`src/rtl/sng_pkg.sv`:
```
// Shared definitions for the stochastic number generator array:
// FSM state encoding and default geometry.
package sng_pkg;

  typedef enum logic [1:0] {
    ST_IDLE = 2'd0,
    ST_GEN  = 2'd1,
    ST_DONE = 2'd2
  } state_e;

  localparam int unsigned BW_DEF     = 4;
  localparam int unsigned CH_DEF     = 4;
  localparam int unsigned REP_W_DEF  = 4;
  localparam int unsigned STRIDE_DEF = 5;

endpackage

```
`src/rtl/sng_wbg_sel.sv`:
```
// Weighted-binary bit selector: picks value bit BW-1-t, where t is the
// number of trailing ones of the count; an all-ones count yields 0.
module sng_wbg_sel #(
  parameter int unsigned BW = sng_pkg::BW_DEF
) (
  input  logic [BW-1:0] cnt_i,
  input  logic [BW-1:0] val_i,
  output logic          bit_o
);

  logic run_s;
  logic bit_s;

  // Walk up from the LSB; the first zero of the count selects the value bit.
  always_comb begin
    run_s = 1'b1;
    bit_s = 1'b0;
    for (int i = 0; i < BW; i++) begin
      bit_s = bit_s | (run_s & ~cnt_i[i] & val_i[BW-1-i]);
      run_s = run_s & cnt_i[i];
    end
  end

  assign bit_o = bit_s;

endmodule

```
`src/rtl/sng_array.sv`:
```
// Multi-channel stochastic number generator: shared period/repeat counters
// drive CH weighted-binary selectors, optionally decorrelated per channel.
module sng_array
  import sng_pkg::*;
#(
  parameter int unsigned BW     = BW_DEF,
  parameter int unsigned CH     = CH_DEF,
  parameter int unsigned REP_W  = REP_W_DEF,
  parameter int unsigned STRIDE = STRIDE_DEF
) (
  input  logic              i_clk_sng_arr,
  input  logic              i_rst_n_sng_arr,
  input  logic              i_start_sng_arr,
  input  logic              i_stop_sng_arr,
  input  logic [CH*BW-1:0]  i_x_bn,
  input  logic [REP_W-1:0]  i_reps,
  input  logic              i_decor,
  output logic [CH-1:0]     o_sn_bits,
  output logic              o_sn_valid,
  output logic              o_busy,
  output logic              o_done
);

  localparam logic [BW-1:0] C_MAX = {BW{1'b1}};

  state_e             state_q;
  logic [BW-1:0]      c_q;
  logic [REP_W-1:0]   rep_q;
  logic [CH*BW-1:0]   x_q;
  logic [REP_W-1:0]   reps_q;
  logic               decor_q;
  logic [CH-1:0]      bits_q;
  logic               valid_q;
  logic               busy_q;
  logic               done_q;

  logic [BW-1:0]      sel_c_s;
  logic [CH*BW-1:0]   sel_x_s;
  logic               sel_dec_s;
  logic [REP_W-1:0]   last_rep_s;
  logic [CH-1:0]      ch_bit_s;

  // Selectors look at the count about to be emitted, so outputs stay registered.
  always_comb begin
    sel_c_s    = '0;
    sel_x_s    = x_q;
    sel_dec_s  = decor_q;
    last_rep_s = (reps_q == '0) ? '0 : reps_q - REP_W'(1'b1);
    if (state_q == ST_IDLE) begin
      sel_x_s   = i_x_bn;
      sel_dec_s = i_decor;
    end else begin
      sel_c_s = c_q + BW'(1'b1);
    end
  end

  for (genvar j = 0; j < CH; j++) begin : g_ch
    localparam int unsigned   OFF_FULL = j * STRIDE;
    localparam logic [BW-1:0] OFF      = OFF_FULL[BW-1:0];
    logic [BW-1:0] cj_s;

    assign cj_s = sel_dec_s ? (sel_c_s ^ OFF) : sel_c_s;

    sng_wbg_sel #(.BW(BW)) u_sel (
      .cnt_i (cj_s),
      .val_i (sel_x_s[j*BW +: BW]),
      .bit_o (ch_bit_s[j])
    );
  end

  // Control FSM with its counters, operand latches and registered outputs.
  always_ff @(posedge i_clk_sng_arr or negedge i_rst_n_sng_arr) begin
    if (!i_rst_n_sng_arr) begin
      state_q <= ST_IDLE;
      c_q     <= '0;
      rep_q   <= '0;
      x_q     <= '0;
      reps_q  <= '0;
      decor_q <= 1'b0;
      bits_q  <= '0;
      valid_q <= 1'b0;
      busy_q  <= 1'b0;
      done_q  <= 1'b0;
    end else begin
      case (state_q)
        ST_IDLE: begin
          done_q <= 1'b0;
          if (i_start_sng_arr) begin
            x_q     <= i_x_bn;
            reps_q  <= i_reps;
            decor_q <= i_decor;
            c_q     <= '0;
            rep_q   <= '0;
            bits_q  <= ch_bit_s;
            valid_q <= 1'b1;
            busy_q  <= 1'b1;
            state_q <= ST_GEN;
          end else begin
            bits_q  <= '0;
            valid_q <= 1'b0;
            busy_q  <= 1'b0;
          end
        end
        ST_GEN: begin
          // Abort wins even on the final bit of the stream.
          if (i_stop_sng_arr) begin
            c_q     <= '0;
            rep_q   <= '0;
            bits_q  <= '0;
            valid_q <= 1'b0;
            busy_q  <= 1'b0;
            state_q <= ST_IDLE;
          end else if ((c_q == C_MAX) && (rep_q == last_rep_s)) begin
            bits_q  <= '0;
            valid_q <= 1'b0;
            done_q  <= 1'b1;
            state_q <= ST_DONE;
          end else begin
            c_q     <= c_q + BW'(1'b1);
            rep_q   <= (c_q == C_MAX) ? rep_q + REP_W'(1'b1) : rep_q;
            bits_q  <= ch_bit_s;
            valid_q <= 1'b1;
          end
        end
        ST_DONE: begin
          c_q     <= '0;
          rep_q   <= '0;
          done_q  <= 1'b0;
          busy_q  <= 1'b0;
          state_q <= ST_IDLE;
        end
        default: begin
          c_q     <= '0;
          rep_q   <= '0;
          bits_q  <= '0;
          valid_q <= 1'b0;
          busy_q  <= 1'b0;
          done_q  <= 1'b0;
          state_q <= ST_IDLE;
        end
      endcase
    end
  end

  assign o_sn_bits  = bits_q;
  assign o_sn_valid = valid_q;
  assign o_busy     = busy_q;
  assign o_done     = done_q;

endmodule

```
`config.mk`:
```
export PLATFORM = ihp-sg13g2
export DESIGN_NAME = sng_array
export DESIGN_NICKNAME = d
export VERILOG_FILES = /design/src/rtl/sng_pkg.sv /design/src/rtl/sng_wbg_sel.sv /design/src/rtl/sng_array.sv
export SDC_FILE = /design/constraint.sdc
export NUM_CORES = 1
export LEC_CHECK = 0
export ABC_AREA = 1
export BUFFER_PORTS_ARGS = -buffer_cell sg13g2_buf_2
export CAP_MARGIN = 10
export CORE_ASPECT_RATIO = 0.8
export CORE_MARGIN = 25
export CORE_UTILIZATION = 58
export CTS_CLUSTER_SIZE = 5
export DETAILED_ROUTE_END_ITERATION = 8
export PLACE_DENSITY = 0.83
export SYNTH_ARGS = -nofsm -noshare
export SYNTH_HDL_FRONTEND = slang
export SYNTH_HIERARCHICAL = 1
export SYNTH_SLANG_ARGS = --single-unit
```
`constraint.sdc`:
```
create_clock -name i_clk_sng_arr -period 1.7 [get_ports i_clk_sng_arr]
set_input_delay 0 -clock i_clk_sng_arr [delete_from_list [all_inputs] [get_ports i_clk_sng_arr]]
set_output_delay 0 -clock i_clk_sng_arr [all_outputs]
set_load 0.05 [all_outputs]
```
==> results.cfg, run 1 <==
[routing]
vias = 2057
ant_nets = 0
via_per_inst = 5.43
drtIter0Drc = 87
wl_mm = 7.70
route.detailed.drc = 0
wl_per_cell_um = 20.3
drt_first_pass_iters = 4

[clock_tree]
numCtsBuffers = 9
cts.sinks = 38
clockRootBuffer = buf_4
cts_buffer_depth = 2
cts_max_level = 3
cts_tree = built
clk_pin_slew_ps = 40
clock_latency_ps = 230

[placement]
gp_congestion = 0.505
port_buffers = 31
place_ws_ps = 162
dpl.hpwl_mm = 5.76

[setup_path]
worstPathArrival_ps = 1530
start_kind = flip-flop
worst-path-max-fanout = 8
critPathKind = flip-flop to flip-flop
crit_required_ps = 1820
setup.worst_path.end_class = flip-flop

[timing]
drv_fanout = 0
relSlewSlack_pct = 88.4
fin_crit_ps = 1420
finalHoldViolCount = 0
worst_pin_slew_ps = 291
period_share_pct = 83.3
final.setup_skew_ps = 6.28
report.final.setup_viol = 0
rsz0062_at_grt = false
finalWorstSetupSlack_ps = 283
slew_viol_final = 0
fmax_mhz = 706
finalSetupTns_ps = 0

[synth]
synth_fp_nets = 322
ys_seq_area_share_pct = 46.8
ys_ff_latch = 38
synthCells = 297
netlist_top_cells_area = dfrbpq_1 47%, nand2_1 12%, a21oi_1 5.9%
yosys.area.top_type = dfrbpq_1
netlist_area_um2 = 3980
synth.most_common_cell = nand2_1
synth_cell_type_count = 22
synth.avg_cell_area_um2 = 13.4
netlist.area_leader.share_pct = 46.8
synth_common_cells = 68 x nand2_1, 38 x dfrbpq_1, 38 x inv_1, 31 x nor2_1, 26 x a21oi_1
synth-main-ff-cell = dfrbpq_1
synth_warnings = 7

[global_routing]
antenna_found_initial = 0
grt_usage_pct = 6.42
busiest_layer = Metal2
grt_use_metal4_pct = 0
grt_pass1_vias = 2144
grt-ovfl-total = 0
grt_max_degree = 9
use_metal2_pct = 15.5
grt_pass1_wl_mm = 12.7
metal3_usage_pct = 10.7

[power]
p_total_w = 0.00241
p_seq_share_pct = 60.7
switching_share_pct = 25.0
clkPwrFrac_pct = 16.6
power_frac_comb_pct = 22.7
p_switching_w = 0.000601
p_int_w = 0.00180
powerDensity_nw_per_um2 = 491
leakage_nw = 140
ir_worst_vdd_uv = 6810

[run]
maxCapViolCount = 0

[final_layout]
antenna_cells = 0
syn_to_final_growth_pct = 22.9
drive_above_1_share_pct = 17.4
regArea_um2 = 1860
fin_nets = 404
utilization_pct = 73.9
num-fill-cells = 302
multi_input_area_um2 = 1710

[floorplanning]
coreArea_um2 = 6620
start_util_pct = 60.1
die_height_um = 124
fp.dieW_um = 143
io-pin-count = 32
dieArea_um2 = 17700
rows = 19
well_tap_count = 0

[outcome]
status = complete, no violations

[worst_hold_path]
hp-class = input port to flip-flop
## kinds of logic (layout without fill, tap and decap cells)
kind of cell    Yosys count  count (layout)  share of synthesized area (%)
compound gates           54              54                           12.9
xor+xnor                  5               5                           1.82
buf+inv                  61             143                           10.3
flops                    38              38                           46.8
mux                       2               2                          0.912
simple gates            137             137                           27.3
## registers in the layout, indices dropped and copies added, names as in the netlist
| signal | flops |
|---|---|
| c_q | 4 |
| decor_q | 1 |
| o_busy | 1 |
| o_done | 1 |
| o_sn_bits | 4 |
| o_sn_valid | 1 |
| rep_q | 4 |
| reps_q | 4 |
| state_q | 2 |
| x_q | 16 |
## final timing paths
check | startpoint | cells past startpoint | to | slack (ps)
max | state_q[1] | 12 | o_sn_bits[1] | 280
min | i_start_sng_arr | 3 | x_q[15] | 40
max reg2reg | state_q[1] | 12 | o_sn_bits[1] | 280
min reg2reg | x_q[12] | 2 | x_q[12] | 290
max in group asynchronous | i_rst_n_sng_arr | 4 | reps_q[2] | 790
min in group asynchronous | i_rst_n_sng_arr | 2 | o_done | 330
## metal layers
layer	wire length, um	vias up
Metal1	-	1134
Metal2	4010	895
Metal3	3520	28
Metal4	169	0
Metal5	0	-
## power by group through the flow
stage	Sequential, W	Clock, W	Combinational [W]
3_3_place_gp	0.00147	0	0.000485
6_report	0.00146	0.000399	0.000545
2_1_floorplan	0.00150	0	0.000319
4_1_cts	0.00146	0.000406	0.000536
5_1_grt	0.00148	0.000445	0.000608
3_5_place_dp	0.00147	0	0.000503
## critical path: stages (launching register included)
cell and delay (ps):
dfrbpq_1 240, nor2_2 150, buf_1 140, buf_1 150
buf_1 160, nor2_1 50, a21oi_1 80, nand3_1 100
nand2_1 50, nand2_1 50, nand2_1 40, nand2_1 70
nand2_1 40
## cells in the final DEF, fill, tap and decap left out
| cell | instances |
|---|---|
| o21ai_1 | 24 |
| nand3_1 | 19 |
| a21oi_2 | 4 |
| xnor2_1 | 4 |
| inv_2 | 5 |
| a21oi_1 | 26 |
| dlygate4sd3_1 | 22 |
| nor2_2 | 4 |
| xor2_1 | 1 |
| nand2_1 | 68 |
| dfrbpq_1 | 38 |
| mux2_1 | 2 |
| inv_4 | 8 |
| nor2_1 | 30 |
| nand4_1 | 4 |
| nand2b_2 | 1 |
| buf_1 | 26 |
| nor3_1 | 6 |
| buf_2 | 33 |
| inv_1 | 40 |
| nand2b_1 | 2 |
| nand2_2 | 2 |
| nand3b_1 | 1 |
| buf_4 | 9 |
## repair_timing
action	4_1_cts	5_1_grt
hold buffers	22	0
setup buffers	0	3
endpoints found under the setup margin	0	1
endpoints found under the hold margin	24	0
gates resized for setup	0	1
## layout make-up
type,count,share of cell area [%]
inverter,51,6.75
multi-input combinational,198,35.0
clock buffer,9,2.67
sequential,38,38.0
timing repair buffer,81,17.3
clock inverter,2,0.222
## stage by stage
stage | hold WS (ps) | cell area (um^2) | instances
after floorplan | 97.0 | 3980 | 297
after global placement | 178 | 4370 | 343
after detailed placement | 181 | 4370 | 343
after CTS | 32.5 | 4870 | 376
after global routing | 30.6 | 4890 | 379
final | 43.8 | 4890 | 379
(Power assumes the default switching activity.)
==> run 2: changes to the inputs <==
Settings changed: ABC_AREA 1 to 0, CORE_UTILIZATION 58 to 52, PLACE_DENSITY 0.83 to 0.78.
Clock period 1.7 ns to 1.3 ns, I/O delays scaled along.
==> run 2 against run 1 <==
  * The flow now finishes with violations (setup timing)
  * Clock power grew 30%
  * Cell count shrank 14%
  * Worst setup slack lost 430 ps
  * Sequential share of layout area shrank 1.4 points
  * Die area grew 7.6%
  * Worst hold slack lost 25 ps
  * Highest routed layer unchanged
  * Cell area grew 4.0%
  * Wire length grew 1.0%
==> results.cfg, run 2 <==
[final_layout]
final_cell_mix = 39 x buf_1, 37 x mux2_1, 36 x dfrbpq_1, 35 x buf_2, 22 x dlygate4sd3_1
largest-register = x_q
fin_nets = 350
layout_commonest_cell = buf_1
num-fill-cells = 336
largest_register_ffs = 16
drive_above_1_share_pct = 18.8
regArea_um2 = 1870
multi_input_area_um2 = 2010
syn_to_final_growth_pct = 27.0
antenna_cells = 0
stdcell_count = 325

[setup_path]
crit_required_ps = 1410
worst-path-max-fanout = 4
setup.worst_path.end_class = flip-flop
r2r-end = o_sn_bits[1]
path_cells = and2_2 -> xnor2_1 -> xor2_1 -> o21ai_1 -> nor2b_1 -> a22oi_1 -> a22oi_1 -> a22oi_1 -> nor2_1 -> a21o_1
crit_family = compound AO/OA/AOI/OAI gates
critPathKind = flip-flop to flip-flop
cpMaxStageDelayCell = dfrbpq_2
crit_buf_inv = 0
worstPathArrival_ps = 1560
ff2ff_path_depth = 10
rr_startpoint = c_q[0]
slowest_delay_ps = 190
start_kind = flip-flop
rrSetupSlack_ps = -150
critical_path.most_common_cell = a22oi_1

[synth]
synth_cell_type_count = 31
netlist_area_um2 = 4010
synthMuxAreaShare_pct = 17.2
synth_compound_area_share_pct = 12.9
synthCells = 223
yosys.area.top_type = dfrbpq_1
synth_fp_nets = 248
ys_ff_latch = 38
synthXorXnorAreaFrac_pct = 3.26
netlist.area_leader.share_pct = 46.5
synth-main-ff-cell = dfrbpq_1
netlist_top_cells_area = dfrbpq_1 46%, mux2_1 17%, o21ai_1 3.8%
yosys.area_share.simple_pct = 16.4
synth.avg_cell_area_um2 = 18.0
synth.most_common_cell = dfrbpq_1
synth_common_cells = 38 x dfrbpq_1, 37 x mux2_1, 20 x nor2_1, 17 x o21ai_1, 13 x a22oi_1
ys_seq_area_share_pct = 46.5
synth_warnings = 7
synth_comb_area_leader = multiplexers

[routing]
via_per_inst = 5.94
wl_mm = 7.78
drt_first_pass_iters = 4
vias = 1929
ant_nets = 0
drtIter0Drc = 151
route.detailed.drc = 0
wl_per_cell_um = 23.9

[floorplanning]
die_height_um = 129
io-pin-count = 32
fp.dieW_um = 148
well_tap_count = 0
start_util_pct = 54.4
coreArea_um2 = 7370
rows = 20
dieArea_um2 = 19000

[power]
ir_worst_vdd_uv = 7620
powerDensity_nw_per_um2 = 677
leakage_nw = 180
p_total_w = 0.00345

[timing]
fmax_mhz = 689
hold_slack_ps = 19.0
report.final.setup_viol = 4
fin_crit_ps = 1450
worst_pin_slew_ps = 237
rsz0062_at_grt = true
relSlewSlack_pct = 90.6
period_share_pct = 112
finalWorstSetupSlack_ps = -152
slew_viol_final = 0
finalHoldViolCount = 0
final.setup_skew_ps = 7.62
drv_fanout = 0

[clock_tree]
clk_pin_slew_ps = 50
numCtsBuffers = 9
clock_latency_ps = 230
cts_tree = built
clockRootBuffer = buf_4
cts_buffer_depth = 2
cts.sinks = 38
cts_max_level = 3

[run]
maxCapViolCount = 0

[placement]
gp_congestion = 0.490
dpl.hpwl_mm = 6.07
place_ws_ps = -77.6
dp_cells = 286
port_buffers = 31

[worst_hold_path]
hp-class = input port to async pin

[global_routing]
grt_usage_pct = 5.85
grt_max_degree = 9
grt_pass1_vias = 2008
antenna_found_initial = 0
grt_pass1_wl_mm = 12.4
grt-ovfl-total = 0

[outcome]
status = finished, violations left
violations = setup timing
==> run 2: area by class of cell <==
| class | instances | share of cell area (%) |
|---|---|---|
| clock buffer | 9 | 2.57 |
| timing repair buffer | 99 | 20.1 |
| clock inverter | 2 | 0.214 |
| inverter | 10 | 1.07 |
| sequential | 38 | 36.6 |
| multi-input combinational | 167 | 39.5 |
==> run 2: what timing repair did <==
action | CTS | global route
hold endpoints to repair | 22 | 0
setup endpoints to repair | 4 | 13
setup buffers | 2 | 5
pin swaps | 5 | 7
gates resized for setup | 1 | 4
hold buffers | 22 | 0
==> run 2: worst reg2reg max path: stages (launching register included) <==
cell      delay, ps
dfrbpq_2        190
and2_2           90
xnor2_1         120
xor2_1          120
o21ai_1         190
nor2b_1         150
a22oi_1          60
a22oi_1         170
a22oi_1          90
nor2_1           70
a21o_1           80
==> run 2: layer usage <==
metal   wire length [um]  vias up  share of wire, %  GRT usage, %
Metal1                 -     1020                 -             -
Metal2              4200      863                54          15.1
Metal3              3380       46                43          9.05
Metal4               202        0               2.6             0
Metal5                 0        -                 0             0
==> run 2: worst max path at each step <==
stage | endpoint | startpoint | cells past startpoint
final | o_sn_bits[1] | c_q[0] | 10
after global routing | o_sn_bits[1] | c_q[0] | 10
after CTS | o_sn_bits[1] | c_q[0] | 10
after detailed placement | o_sn_bits[1] | c_q[0] | 10
after global placement | o_sn_bits[1] | c_q[0] | 10
after floorplan | o_sn_bits[2] | c_q[0] | 12
==> run 2: logic make-up (layout without fill, tap and decap cells) <==
kind of cell / count (synthesis) / after routing
AND/OR/NAND/NOR: 70 / 70
flip-flops: 38 / 38
multiplexers: 38 / 38
buffers and inverters: 18 / 120
AO/OA/AOI/OAI: 50 / 50
XOR/XNOR: 9 / 9
==> run 2: report_power, final <==
group	switching (W)	total, W	internal [W]
logic	0.000464	0.000963	0.000499
clock network	0.000261	0.000519	0.000258
registers	0.000106	0.00197	0.00186
total	0.000832	0.00345	0.00262
==> run 2: per-stage QoR <==
stage | util, % | instance area [um^2] | TNS, ps
4_1_cts | 68.6 | 5050 | -231
5_1_grt | 69.1 | 5090 | -780
3_3_place_gp | 61.5 | 4530 | -12.8
6_report | 69.1 | 5090 | -436
3_5_place_dp | 61.5 | 4530 | -173
2_1_floorplan | - | 4020 | -42.8
==> run 3: changes to the inputs <==
Settings changed: MAX_ROUTING_LAYER set to Metal4.
==> run 3 against run 2 <==
  * The run still ends with setup timing unresolved
  * Largest power group unchanged
  * Flip-flop and latch count stayed put
  * Critical endpoint unchanged
  * Sequential share of layout area about the same
  * Via count down 0.26%
  * Critical path type unchanged
  * Clock-buffer cell count stayed put
==> results.cfg, run 3 (synthesis results as in run 2) <==
[floorplanning]
die_height_um = 129
coreArea_um2 = 7370
dieArea_um2 = 19000
fp.dieW_um = 148
rows = 20
start_util_pct = 54.4
io-pin-count = 32
well_tap_count = 0

[run]
maxCapViolCount = 0

[timing]
report.final.setup_viol = 4
worst_pin_slew_ps = 238
final.setup_skew_ps = 6.33
slew_viol_final = 0
drv_fanout = 0
relSlewSlack_pct = 90.5
fmax_mhz = 694
rsz0062_at_grt = true
period_share_pct = 111
finalHoldViolCount = 0
fin_crit_ps = 1440
finalWorstSetupSlack_ps = -141

[power]
ir_worst_vdd_uv = 7650
powerDensity_nw_per_um2 = 677
clkPwrFrac_pct = 15.1
p_seq_share_pct = 57.0
p_total_w = 0.00345
leakage_nw = 180
p_switching_w = 0.000835
power_frac_comb_pct = 27.9
switching_share_pct = 24.2
p_int_w = 0.00262

[routing]
metal4WireLength_um = 195
drt_first_pass_iters = 4
via_per_inst = 5.92
wl_metal2_mm = 4.23
highest_layer = Metal4
wl_per_cell_um = 24.0
wl_metal3_mm = 3.37
route.detailed.drc = 0
vias = 1924
ant_nets = 0
drtIter0Drc = 167
wl_mm = 7.79

[clock_tree]
clk_pin_slew_ps = 50
numCtsBuffers = 9
cts_tree = built
cts_max_level = 3
clock_latency_ps = 230
clockRootBuffer = buf_4
cts_buffer_depth = 2
cts.sinks = 38

[placement]
gp_congestion = 0.605
port_buffers = 31
dpl.hpwl_mm = 6.07
place_ws_ps = -77.6

[setup_path]
setup.worst_path.end_class = flip-flop
critPathKind = flip-flop to flip-flop
rrSetupSlack_ps = -140
crit_required_ps = 1410
worstPathArrival_ps = 1550
start_kind = flip-flop
r2r-end = o_sn_bits[1]
rr_startpoint = c_q[0]
ff2ff_path_depth = 10
worst-path-max-fanout = 4

[global_routing]
antenna_found_initial = 0
grt_usage_pct = 8.16
grt_pass1_vias = 2016
grt_max_degree = 9
grt_pass1_wl_mm = 12.4
grt-ovfl-total = 0

[final_layout]
largest-register = x_q
final_cell_mix = 39 x buf_1, 37 x mux2_1, 36 x dfrbpq_1, 35 x buf_2, 22 x dlygate4sd3_1
drive_above_1_share_pct = 19.1
layout_commonest_cell = buf_1
largest_register_ffs = 16
utilization_pct = 69.2
fin_nets = 350
syn_to_final_growth_pct = 27.1
antenna_cells = 0

[outcome]
status = finished, violations left
violations = setup timing

[worst_hold_path]
hp-class = input port to async pin
==> run 3: power by group through the flow <==
stage	clock, W	sequential [W]	combinational (W)
2_1_floorplan	0	0.00202	0.000558
3_3_place_gp	0	0.00197	0.000854
3_5_place_dp	0	0.00198	0.000882
4_1_cts	0.000532	0.00196	0.000936
5_1_grt	0.000575	0.00199	0.00104
6_report	0.000520	0.00197	0.000965
==> run 3: repair_timing <==
action                                  CTS  global route
resized for setup                         1             5
setup buffers                             2             5
endpoints found under the setup margin    4            13
hold endpoints to repair                 22             0
pin swaps                                 5             7
hold buffers                             22             0
==> run 3: stage by stage <==
step	instance area, um^2	hold slack (ps)	std cells	TNS, ps
6_report	5090	20.3	325	-430
5_1_grt	5090	11.6	325	-772
4_1_cts	5050	23.8	321	-231
3_5_place_dp	4530	193	286	-173
3_3_place_gp	4530	191	286	-12.8
2_1_floorplan	4020	97.0	223	-42.8
==> run 3: worst max-delay path, stage by stage (launching register included) <==
cell,delay (ps)
dfrbpq_2,190
and2_2,90
xnor2_1,120
xor2_1,120
o21ai_1,190
nor2b_1,150
a22oi_1,60
a22oi_1,170
a22oi_1,90
nor2_1,70
a21o_1,70
==> run 3: cell type report <==
class,count,area [um^2]
Inverter,10,54.4
Sequential cell,38,1870
Timing Repair Buffer,99,1020
Multi-Input combinational cell,167,2010
Clock buffer,9,131
Clock inverter,2,10.9
Fill cell,333,2270
==> run 3: worst max-delay path by stage <==
stage                     startpoint      endpoint  slack (ps)  cells after the start
after CTS                     c_q[0]  o_sn_bits[1]         -90                     10
after detailed placement      c_q[0]  o_sn_bits[1]         -80                     10
after global placement        c_q[0]  o_sn_bits[1]         -10                     10
after floorplan               c_q[0]  o_sn_bits[2]         -20                     12
after global routing          c_q[0]  o_sn_bits[1]        -210                     10
final                         c_q[0]  o_sn_bits[1]        -140                     10
==> run 3: layer usage <==
metal   GRT usage, %  vias to the layer above
Metal5             -                        -
Metal4             0                        0
Metal3          9.05                       44
Metal2          15.1                      859
Metal1             -                     1021
